## src/rtl/spart_pkg.sv

```systemverilog
// Shared types and constants for the SPART receiver: FSM states, oversampling
// ratio, sample point and frame width.
package spart_pkg;

  typedef enum logic [1:0] {
    IDLE,
    START,
    DATA,
    STOP
  } rx_state_t;

  localparam int unsigned OVERSAMPLE      = 16;
  localparam int unsigned SAMPLE_TICK     = 8;
  localparam int unsigned FRAME_DATA_BITS = 8;
  localparam int unsigned TICK_W          = $clog2(OVERSAMPLE);
  localparam int unsigned BIT_W           = $clog2(FRAME_DATA_BITS);

  function automatic logic maj3(input logic a, input logic b, input logic c);
    return (a & b) | (a & c) | (b & c);
  endfunction

endpackage

```

## src/rtl/spart_sync2.sv

```systemverilog
// Two-flop synchronizer for the asynchronous serial line; resets to the
// idle (high) level so reset never looks like a start bit.
module spart_sync2 (
  input  logic clk,
  input  logic rst,
  input  logic d,
  output logic q
);

  logic meta;

  always_ff @(posedge clk or negedge rst) begin
    if (!rst) begin
      meta <= 1'b1;
      q    <= 1'b1;
    end else begin
      meta <= d;
      q    <= meta;
    end
  end

endmodule

```

## src/rtl/spart_rx.sv

```systemverilog
// SPART 8N1 receiver with 16x oversampling.
// Define SPART_RX_MAJORITY_EN for 3-sample majority voting at ticks 7/8/9.
module spart_rx
  import spart_pkg::*;
(
  input  logic       clk,
  input  logic       rst,
  input  logic       rx_enable,
  input  logic       rxd,
  input  logic       read,
  output logic [7:0] rx_data,
  output logic       rda,
  output logic       framing_err,
  output logic       overrun
);

  localparam logic [TICK_W-1:0] TICK_LAST = TICK_W'(OVERSAMPLE - 1);
  localparam logic [BIT_W-1:0]  BIT_LAST  = BIT_W'(FRAME_DATA_BITS - 1);
`ifdef SPART_RX_MAJORITY_EN
  localparam logic [TICK_W-1:0] EARLY_TICK  = TICK_W'(SAMPLE_TICK - 1);
  localparam logic [TICK_W-1:0] MID_TICK    = TICK_W'(SAMPLE_TICK);
  localparam logic [TICK_W-1:0] DECIDE_TICK = TICK_W'(SAMPLE_TICK + 1);
`else
  localparam logic [TICK_W-1:0] DECIDE_TICK = TICK_W'(SAMPLE_TICK);
`endif

  rx_state_t                    state;
  logic [TICK_W-1:0]            tick;
  logic [BIT_W-1:0]             bitn;
  logic [FRAME_DATA_BITS-1:0]   shreg;
  logic                         rxs;
  logic                         decide;
  logic                         bit_val;
  logic                         load;

  spart_sync2 u_sync (
    .clk (clk),
    .rst (rst),
    .d   (rxd),
    .q   (rxs)
  );

`ifdef SPART_RX_MAJORITY_EN
  logic s_early;
  logic s_mid;

  always_ff @(posedge clk or negedge rst) begin
    if (!rst) begin
      s_early <= 1'b1;
      s_mid   <= 1'b1;
    end else if (rx_enable) begin
      if (tick == EARLY_TICK) s_early <= rxs;
      if (tick == MID_TICK)   s_mid   <= rxs;
    end
  end

  always_comb begin
    bit_val = maj3(s_early, s_mid, rxs);
  end
`else
  always_comb begin
    bit_val = rxs;
  end
`endif

  always_comb begin
    decide = 1'b0;
    load   = 1'b0;
    decide = rx_enable && (tick == DECIDE_TICK);
    load   = decide && (state == STOP);
  end

  always_ff @(posedge clk or negedge rst) begin
    if (!rst) begin
      state       <= IDLE;
      tick        <= '0;
      bitn        <= '0;
      shreg       <= '0;
      rx_data     <= '0;
      rda         <= 1'b0;
      framing_err <= 1'b0;
      overrun     <= 1'b0;
    end else begin
      if (rx_enable) begin
        unique case (state)
          IDLE: begin
            // The detecting tick is tick 0 of the start bit, so the counter
            // leaves IDLE already at 1; keeps the stop sample at T0+152.
            if (!rxs) begin
              state <= START;
              tick  <= tick + 1'b1;
            end
          end
          START: begin
            tick <= tick + 1'b1;
            if (decide && bit_val) begin
              state <= IDLE;
              tick  <= '0;
            end else if (tick == TICK_LAST) begin
              state <= DATA;
              bitn  <= '0;
            end
          end
          DATA: begin
            tick <= tick + 1'b1;
            if (decide) shreg[bitn] <= bit_val;
            if (tick == TICK_LAST) begin
              if (bitn == BIT_LAST) state <= STOP;
              else                  bitn  <= bitn + 1'b1;
            end
          end
          STOP: begin
            tick <= tick + 1'b1;
            if (decide) begin
              state <= IDLE;
              tick  <= '0;
            end
          end
        endcase
      end

      // A load coinciding with a read wins; the read only cancels overrun.
      if (load) begin
        rx_data     <= shreg;
        rda         <= 1'b1;
        framing_err <= ~bit_val;
        overrun     <= rda & ~read;
      end else if (read && rda) begin
        rda         <= 1'b0;
        framing_err <= 1'b0;
        overrun     <= 1'b0;
      end
    end
  end

endmodule

```

## config.mk

```make
export PLATFORM = ihp-sg13g2
export DESIGN_NAME = spart_rx
export DESIGN_NICKNAME = d
export VERILOG_FILES = /design/src/rtl/spart_pkg.sv /design/src/rtl/spart_sync2.sv /design/src/rtl/spart_rx.sv
export SDC_FILE = /design/constraint.sdc
export NUM_CORES = 1
export LEC_CHECK = 0
export BUFFER_PORTS_ARGS = -buffer_cell sg13g2_buf_4
export CAP_MARGIN = 20
export CORE_MARGIN = 35
export CORE_UTILIZATION = 61
export DETAILED_ROUTE_END_ITERATION = 16
export GPL_TIMING_DRIVEN = 0
export PLACE_DENSITY = 0.81
export SYNTH_ARGS = -nofsm -noshare
export SYNTH_HDL_FRONTEND = slang
export SYNTH_SLANG_ARGS = --single-unit
```

## constraint.sdc

```tcl
create_clock -name clk -period 3.4 [get_ports clk]
set_clock_uncertainty 0.1 [all_clocks]
set_input_delay 0 -clock clk [delete_from_list [all_inputs] [get_ports clk]]
set_output_delay 0 -clock clk [all_outputs]
set_load 0.1 [all_outputs]
```

==> results of run 1 <==
[cell type report]
cell class | count | area share [%]
Clock inverter | 2 | 0.364
Sequential cell | 30 | 49.1
Inverter | 6 | 1.09
Buffer | 4 | 2.06
Multi-Input combinational cell | 84 | 32.5
Clock buffer | 9 | 2.73
Timing Repair Buffer | 30 | 12.1
[power by group through the flow]
| stage | registers (mW) | logic [mW] | clock network (mW) |
|---|---|---|---|
| floorplan | 0.640 | 0.112 | 0 |
| global placement | 0.595 | 0.207 | 0 |
| detailed placement | 0.600 | 0.220 | 0 |
| CTS | 0.592 | 0.224 | 0.135 |
| global route | 0.598 | 0.241 | 0.148 |
| finish | 0.593 | 0.223 | 0.131 |
[critical path, stage by stage (launching register included)]
cell,delay (ps)
dfrbpq_1,190
buf_8,70
buf_1,130
or3_2,230
nor4_2,260
buf_8,150
buf_1,180
mux2_1,200
[cells by family (layout without fill, tap and decap cells)]
| logic type | count (synthesis) | in the layout | share of synthesized area, % |
|---|---|---|---|
| AO/OA/AOI/OAI | 14 | 14 | 5.51 |
| buffers and inverters | 10 | 51 | 3.72 |
| flip-flops | 30 | 30 | 57.9 |
| multiplexers | 16 | 16 | 11.5 |
| AND/OR/NAND/NOR | 52 | 52 | 20.2 |
| XOR/XNOR | 2 | 2 | 1.14 |
[through the flow]
step	instance area (µm²)	setup slack, ps	utilization (%)
2_1_floorplan	2540	2230	-
3_3_place_gp	2750	2130	70.8
3_5_place_dp	2830	1770	72.9
4_1_cts	2990	1750	76.9
5_1_grt	2990	1660	76.9
6_report	2990	1760	76.9
[worst paths after layout]
check | to | slack (ps) | startpoint
max | rx_data[7] | 1760 | tick[0]
min | u_sync.q | 110 | u_sync.meta
max reg2reg | rx_data[7] | 1760 | tick[0]
min reg2reg | u_sync.q | 110 | u_sync.meta
max in group asynchronous | rx_data[1] | 2380 | rst
min in group asynchronous | state[0] | 330 | rst
[metal layers]
layer / vias up / global-route usage [%] / wire (µm)
Metal1: 560 / - / -
Metal2: 486 / 8.77 / 1980
Metal3: 49 / 5.03 / 1880
Metal4: 0 / 0 / 246
Metal5: - / 0 / 0
[cells in the mapped netlist]
| master | instances |
|---|---|
| dfrbpq_1 | 30 |
| mux2_1 | 15 |
| nand4_1 | 10 |
| nand3_1 | 9 |
| nor2_1 | 7 |
| inv_1 | 6 |
| nand2_1 | 6 |
| a21oi_1 | 5 |
| nor3_1 | 5 |
| o21ai_1 | 5 |
| nand2b_1 | 3 |
| a22oi_1 | 2 |
| buf_1 | 2 |
| buf_8 | 2 |
| nor2b_1 | 2 |
| or3_1 | 2 |
| a21o_1 | 1 |
| a221oi_1 | 1 |
| and2_1 | 1 |
| and3_1 | 1 |
| and4_1 | 1 |
| and4_2 | 1 |
| mux2_2 | 1 |
| nor2_2 | 1 |
| nor4_1 | 1 |
| nor4_2 | 1 |
| or3_2 | 1 |
| xnor2_1 | 1 |
| xor2_1 | 1 |
[what timing repair did]
item                                   4_1_cts  5_1_grt
setup buffers                                0        0
endpoints found under the hold margin       12        0
hold buffers                                 4        0
[sequential cells by signal, indices dropped and copies added (netlist names)]
signal	count
u_sync.q	1
u_sync.meta	1
tick	4
bitn	3
rx_data	8
framing_err	1
shreg	8
overrun	1
state	2
rda	1
==> results.yml, run 1 <==
cells_and_area:
  stdcell_count: 165
  final_nets: 170
  multi_input_area_um2: 973
  layout-drive-gt1-share_pct: 18.8
  final_common_cell: "dfrbpq_1"
  ff_latch_area_um2: 1470
  area_growth_pct: 18.0
  nFillCells: 152
  final_cell_mix: "dfrbpq_1, mux2_1, buf_4"
  diodes: 0
synth:
  avgSynthCellArea_um2: 20.5
  ys.warnings.count: 1
  synthDominantCellAreaShare_pct: 57.9
  synthTopCellsByArea: "dfrbpq_1, mux2_1, nand4_1"
  syn_nets: 129
  synth_area_leader_cell: "dfrbpq_1"
  ys_seq_area_share_pct: 57.9
  synth-seq-cells: 30
  netlist_area_um2: 2540
  yosysUniqueCellTypes: 29
  syn_inst: 124
timing:
  finalSetupViolCount: 0
  period_share_pct: 48.3
  slew_headroom_pct: 88.8
  holdWs_ps: 112
  post-route-min-period_ps: 1640
  drv_fanout: 0
  tns_ps: 0
  fmaxAchievable_mhz: 609
  slew_violations: 0
  worstMarginPinSlew_ps: 282
  hold_viol_final: 0
  rsz0062_at_grt: "no"
die:
  fp.dieArea_um2: 18100
  taps: 0
  fp.dieW_um: 134
  core_area_um2: 3890
  fp.dieH_um: 134
  ios: 16
  row_count: 16
  initial_core_util_pct: 65.2
setup_path:
  worst_setup_path_end_kind: "flop"
  cp_max_fo: 8
  critPathLaunchType: "flop"
  rr_worst_depth: 7
  arrival_ps: 1640
  crit_type: "flop to flop"
  critical_path_required_ps: 3400
clock_network:
  root_buffer: "buf_2"
  clk_latency_ps: 230
  htreeDepth: 3
  clockBufferDepth: 2
  cts-resized-gates: 0
  cts.clk_slew.worst_paths_ps: 50
  cts_tree: "done"
  cts_sinks: 30
  cts_buffers: 9
global_route:
  grt_pass1_wl_um: 6630
  antenna_found_initial: 0
  grt_max_degree: 9
  overflow: 0
  grt_pass1_vias: 1027
  grt_use_total_pct: 3.35
place:
  gp_congestion: 0.492
  io_buffer_count: 15
  hpwl_um: 3180
  dp_cells: 150
detailed_routing:
  drcViolationCount: 0
  vias_per_cell: 6.64
  first_iter_violations: 82
  ant_nets: 0
  wl_um: 4110
  wl_per_cell_um: 24.9
  drtPass1Iterations: 4
  vias: 1095
power:
  power_frac_clock_pct: 13.8
  p_total_mw: 0.947
  leakage_nw: 78.6
  p_sw_mw: 0.256
  power.density_nw_per_um2: 316
  internal-power_mw: 0.690
  comb_power_share_pct: 23.5
  swShare_pct: 27.1
  peakVddDrop_v: 0.00260
  seqPwrFrac_pct: 62.7
job:
  maxCapViolations: 0
worst_hold_path:
  holdPathStages: 0
  hold_class: "flop to flop"
outcome:
  outcome: "finished, final reports clean"
(Power assumes the default switching activity.)
==> run 2: changes to the inputs <==
Settings changed: ABC_AREA from default to 1, CORE_UTILIZATION 61 to 57, PLACE_DENSITY 0.81 to 0.77.
Clock period 3.4 ns to 1.6 ns, I/O delays scaled along.
==> run 2 against run 1 <==
Core utilization shrank 3.4 points. Cell count grew 10%. Count of clock-buffer cells in the layout is the same. Combinational power grew 92%. Power grew 110%. Via count shrank 4.7%. Critical path type unchanged. Critical endpoint is now rx_data[5].
==> results.yml, run 2 <==
outcome:
  outcome: "finished, final reports clean"
cells_and_area:
  nFillCells: 178
  reg_top3: "rx_data x8, shreg x8, tick x4"
  ff_latch_area_um2: 1470
  final_nets: 187
  area_growth_pct: 16.7
  final_common_cell: "dfrbpq_1"
  final_cell_mix: "dfrbpq_1, nand2_1, inv_1"
  final_area_um2: 2920
  diodes: 0
  layout-drive-gt1-share_pct: 20.3
  multi_input_area_um2: 880
die:
  core_area_um2: 3980
  taps: 0
  initial_core_util_pct: 63.0
  row_count: 16
  fp.dieArea_um2: 18600
  fp.dieH_um: 136
  fp.dieW_um: 136
  ios: 16
timing:
  hold_viol_final: 0
  drv_fanout: 0
  fmaxAchievable_mhz: 752
  slew_violations: 0
  tns_ps: 0
  rsz0062_at_grt: "no"
  worstMarginPinSlew_ps: 230
  post-route-min-period_ps: 1330
  finalSetupViolCount: 0
  slew_headroom_pct: 90.8
  period_share_pct: 83.1
place:
  hpwl_um: 2990
  gp_congestion: 0.491
  placed_area_um2: 2770
  io_buffer_count: 15
power:
  peakVddDrop_v: 0.00551
  power.density_nw_per_um2: 682
  leakage_nw: 84.3
setup_path:
  crit_path_cell_trace: "nor3_2, nand2_2, nor2_2, buf_8, buf_1, mux2_1"
  crit_path_max_incr_delay_ps: 220
  cp_max_fo: 8
  crit_type: "flop to flop"
  arrival_ps: 1330
  worst_setup_path_end_kind: "flop"
  critical_path_required_ps: 1600
  slowest_stage: "dfrbpq_1"
  cp_top_family: "simple AND/OR/NAND/NOR gates"
  critPathLaunchType: "flop"
  path_buf_inv: 2
global_route:
  grt_use_total_pct: 3.09
  overflow: 0
  grt_pass1_vias: 1067
  grt_max_degree: 9
  antenna_found_initial: 0
  grt_pass1_wl_um: 6350
synth:
  syn_inst: 146
  synthTopCellsByArea: "dfrbpq_1, nand2_1, o21ai_1"
  synth-seq-cells: 30
  ys_seq_area_share_pct: 58.7
  synthFlopType: "dfrbpq_1"
  synth.most_common_cell: "dfrbpq_1"
  synth_area_leader_cell: "dfrbpq_1"
  synthDominantCellAreaShare_pct: 58.7
  yosysUniqueCellTypes: 23
  avgSynthCellArea_um2: 17.1
  netlist_area_um2: 2500
  ys.warnings.count: 1
  synth_common_cells: "dfrbpq_1, nand2_1, inv_1"
  syn_nets: 151
job:
  maxCapViolations: 0
detailed_routing:
  drcViolationCount: 0
  wl_per_cell_um: 21.2
  vias: 1043
  drtPass1Iterations: 4
  ant_nets: 0
  wl_um: 3860
  vias_per_cell: 5.73
  first_iter_violations: 31
clock_network:
  root_buffer: "buf_2"
  cts-resized-gates: 0
  cts_sinks: 30
  clockBufferDepth: 2
  cts_tree: "done"
  post-cts-setup-buffers: 0
  cts_buffers: 9
  clk_latency_ps: 230
  hold_buffers: 4
  htreeDepth: 3
  cts.clk_slew.worst_paths_ps: 50
worst_hold_path:
  hold_class: "flop to flop"
run 2: report_power, final:
part	switching (mW)	total (mW)	internal (mW)
clock	0.159	0.273	0.114
combinational	0.279	0.429	0.150
sequential	0.0850	1.29	1.21
run 2: per-stage QoR:
| stage | utilization [%] | power, mW | setup slack (ps) | std cells | hold WS [ps] |
|---|---|---|---|---|---|
| 5_1_grt | 73.5 | 2.09 | 175 | 182 | 103 |
| 6_report | 73.5 | 1.99 | 271 | 182 | 97.1 |
| 3_3_place_gp | 68.4 | 1.71 | 502 | 161 | 21.7 |
| 3_5_place_dp | 69.5 | 1.73 | 284 | 167 | 26.7 |
| 2_1_floorplan | - | 1.61 | 567 | 146 | -49.2 |
| 4_1_cts | 73.5 | 2.01 | 260 | 182 | 97.9 |
run 2: cell type report:
| class | instances | area share [%] |
|---|---|---|
| buffer | 1 | 0.807 |
| clock buffer | 9 | 2.79 |
| clock inverter | 2 | 0.372 |
| inverter | 23 | 4.47 |
| multi-input combinational | 92 | 30.1 |
| sequential | 30 | 50.3 |
| timing repair buffer | 25 | 11.2 |
run 2: final timing paths:
path                                  start         end  slack, ps  cells after the start
worst max-delay path                tick[1]  rx_data[5]        270                      6
worst min-delay path            u_sync.meta    u_sync.q        100                      0
worst max register to register      tick[1]  rx_data[5]        270                      6
worst min register to register  u_sync.meta    u_sync.q        100                      0
max in group asynchronous               rst  rx_data[5]        480                      5
min in group asynchronous               rst    shreg[5]        360                      3
run 2: kinds of logic (layout without fill, tap and decap cells):
kind of cell	after synthesis	after routing	synth area share, %
buf+inv	24	60	6.16
compound gates	25	25	9.42
mux	6	6	4.35
flops	30	30	58.7
simple gates	59	59	20.2
xor+xnor	2	2	1.16
run 2: metal layers:
layer,routed length [µm],vias to the layer above,track usage [%]
Metal1,-,571,-
Metal2,2180,453,8.13
Metal3,1600,19,4.62
Metal4,81,0,0
Metal5,0,-,0
run 2: worst register-to-register path, stage delays in order, from the launching register on:
cell      delay (ps)
dfrbpq_1         220
nor3_2           130
nand2_2          110
nor2_2           160
buf_8            120
buf_1            170
mux2_1           200
==> run 3: changes to the inputs <==
Settings changed: CORE_UTILIZATION 57 to 51, PLACE_DENSITY 0.77 to 0.72.
Clock period 1.6 ns to 1.2 ns, I/O delays scaled along.
==> run 3 against run 2 <==
Die area increased by 5.6%. Highest routed layer unchanged. Sequential share of layout area decreased by 1.2 points. Sequential cell count unchanged. Core utilization decreased by 6.5 points. Non-clock buffer count increased by 2. Critical path type is now input pin to flop. Clock power increased by 87%. Routed wire length increased by 5.8%.
==> results.yml, run 3 (synthesized netlist as in run 2, its figures left out) <==
power:
  peakVddDrop_v: 0.00590
  swShare_pct: 25.8
  seqPwrFrac_pct: 61.1
  power.density_nw_per_um2: 942
  p_total_mw: 2.82
  leakage_nw: 111
  power_frac_clock_pct: 18.0
  internal-power_mw: 2.10
  comb_power_share_pct: 20.9
  p_sw_mw: 0.728
timing:
  holdWs_ps: 14.2
  worstMarginPinSlew_ps: 230
  slew_violations: 0
  finalSetupViolCount: 0
  drv_fanout: 0
  fmaxAchievable_mhz: 862
  hold_viol_final: 0
  slew_headroom_pct: 90.8
  post-route-min-period_ps: 1160
  rsz0062_at_grt: "no"
  period_share_pct: 96.6
clock_network:
  clk_latency_ps: 210
  cts_tree: "done"
  cts_sinks: 30
  clockBufferDepth: 2
  cts.clk_slew.worst_paths_ps: 40
  htreeDepth: 3
  root_buffer: "buf_4"
  cts_buffers: 9
place:
  dp_cells: 167
  placed_area_um2: 2770
  gp_congestion: 0.475
  io_buffer_count: 15
  hpwl_um: 3100
die:
  taps: 0
  row_count: 17
  fp.dieW_um: 140
  fp.dieArea_um2: 19600
  initial_core_util_pct: 56.0
  core_area_um2: 4470
  ios: 16
  fp.dieH_um: 140
detailed_routing:
  first_iter_violations: 58
  vias_per_cell: 5.93
  vias: 1092
  wl_um: 4090
  drcViolationCount: 0
  wl_per_cell_um: 22.2
  ant_nets: 0
  drtPass1Iterations: 4
setup_path:
  slowest_stage: "dlygate4sd3_1"
  crit_type: "input pin to flop"
  rr_worst_depth: 6
  r2r_setup_slack_ps: 50
  r2r-start: "tick[0]"
  critPathLaunchType: "input pin"
  arrival_ps: 1150
  critical_path_required_ps: 1190
  crit_end: "rx_data[7]"
  crit_path_max_incr_delay_ps: 350
  cp_max_fo: 8
  crit_path_cell_trace: "dlygate4sd3_1, buf_4, nand2_1, inv_1, nand2_2, nor2_2, buf_8, buf_2, mux2_1"
  r2r_end: "rx_data[7]"
  crit_start: "rx_enable"
  worst_setup_path_end_kind: "flop"
cells_and_area:
  final_common_cell: "dfrbpq_1"
  reg_top3: "rx_data x8, shreg x8, tick x4"
  stdcell_count: 184
  multi_input_area_um2: 893
  area_growth_pct: 19.7
  ff_latch_area_um2: 1470
  final_area_um2: 3000
  final_cell_mix: "dfrbpq_1, buf_4, inv_1, nand2_1, o21ai_1"
  layout-drive-gt1-share_pct: 23.9
  diodes: 0
  nFillCells: 217
  final_nets: 189
outcome:
  outcome: "finished, final reports clean"
global_route:
  grt_use_total_pct: 2.89
  grt_pass1_wl_um: 6310
  grt_max_degree: 9
  overflow: 0
  grt_pass1_vias: 1026
  antenna_found_initial: 0
worst_hold_path:
  hold_class: "input pin to async pin"
job:
  maxCapViolations: 0
==> run 3: worst min-delay path by stage <==
stage,endpoint,slack (ps),cells past startpoint
2_1_floorplan,u_sync.meta,-50,1
3_3_place_gp,u_sync.meta,20,2
3_5_place_dp,u_sync.meta,20,2
4_1_cts,shreg[7],20,2
5_1_grt,shreg[7],20,2
6_report,shreg[7],10,2
==> run 3: power by group through the flow <==
stage	sequential, mW	clock [mW]	combinational [mW]
after CTS	1.72	0.526	0.581
after detailed placement	1.74	0	0.568
after global placement	1.73	0	0.546
final	1.72	0.510	0.590
after floorplan	1.84	0	0.309
after global routing	1.74	0.557	0.650
==> run 3: final cells by class <==
cell class | instances | share of cell area (%)
Buffer | 1 | 0.787
Clock buffer | 9 | 4.36
Clock inverter | 2 | 0.363
Inverter | 23 | 4.36
Multi-Input combinational cell | 92 | 29.8
Sequential cell | 30 | 49.1
Timing Repair Buffer | 27 | 11.3
==> run 3: metal layers <==
| layer | vias up | wire length, µm | track usage (%) |
|---|---|---|---|
| Metal1 | 575 | - | - |
| Metal2 | 486 | 2170 | 7.09 |
| Metal3 | 31 | 1780 | 4.71 |
| Metal4 | 0 | 136 | 0 |
| Metal5 | - | 0 | 0 |
==> run 3: through the flow <==
| stage | TNS, ps | setup slack, ps | utilization, % |
|---|---|---|---|
| finish | 0 | 40.5 | 67.0 |
| global route | 0 | 2.90 | 67.0 |
| CTS | 0 | 35.8 | 66.5 |
| detailed placement | -693 | -154 | 61.8 |
| global placement | 0 | 98.6 | 60.9 |
| floorplan | 0 | 167 | - |
==> run 3: worst max-delay path, delay by kind of cell <==
family / cells / cell delay, ps
simple gates: 3 / 210
mux: 1 / 190
buf+inv: 5 / 740
==> run 3: repair_timing <==
action                                  4_1_cts  5_1_grt
endpoints found under the hold margin         9        0
resized for setup                             1        6
setup buffers                                 2        1
pin swaps                                     2        2
endpoints found under the setup margin        6       10
hold buffers                                  3        0
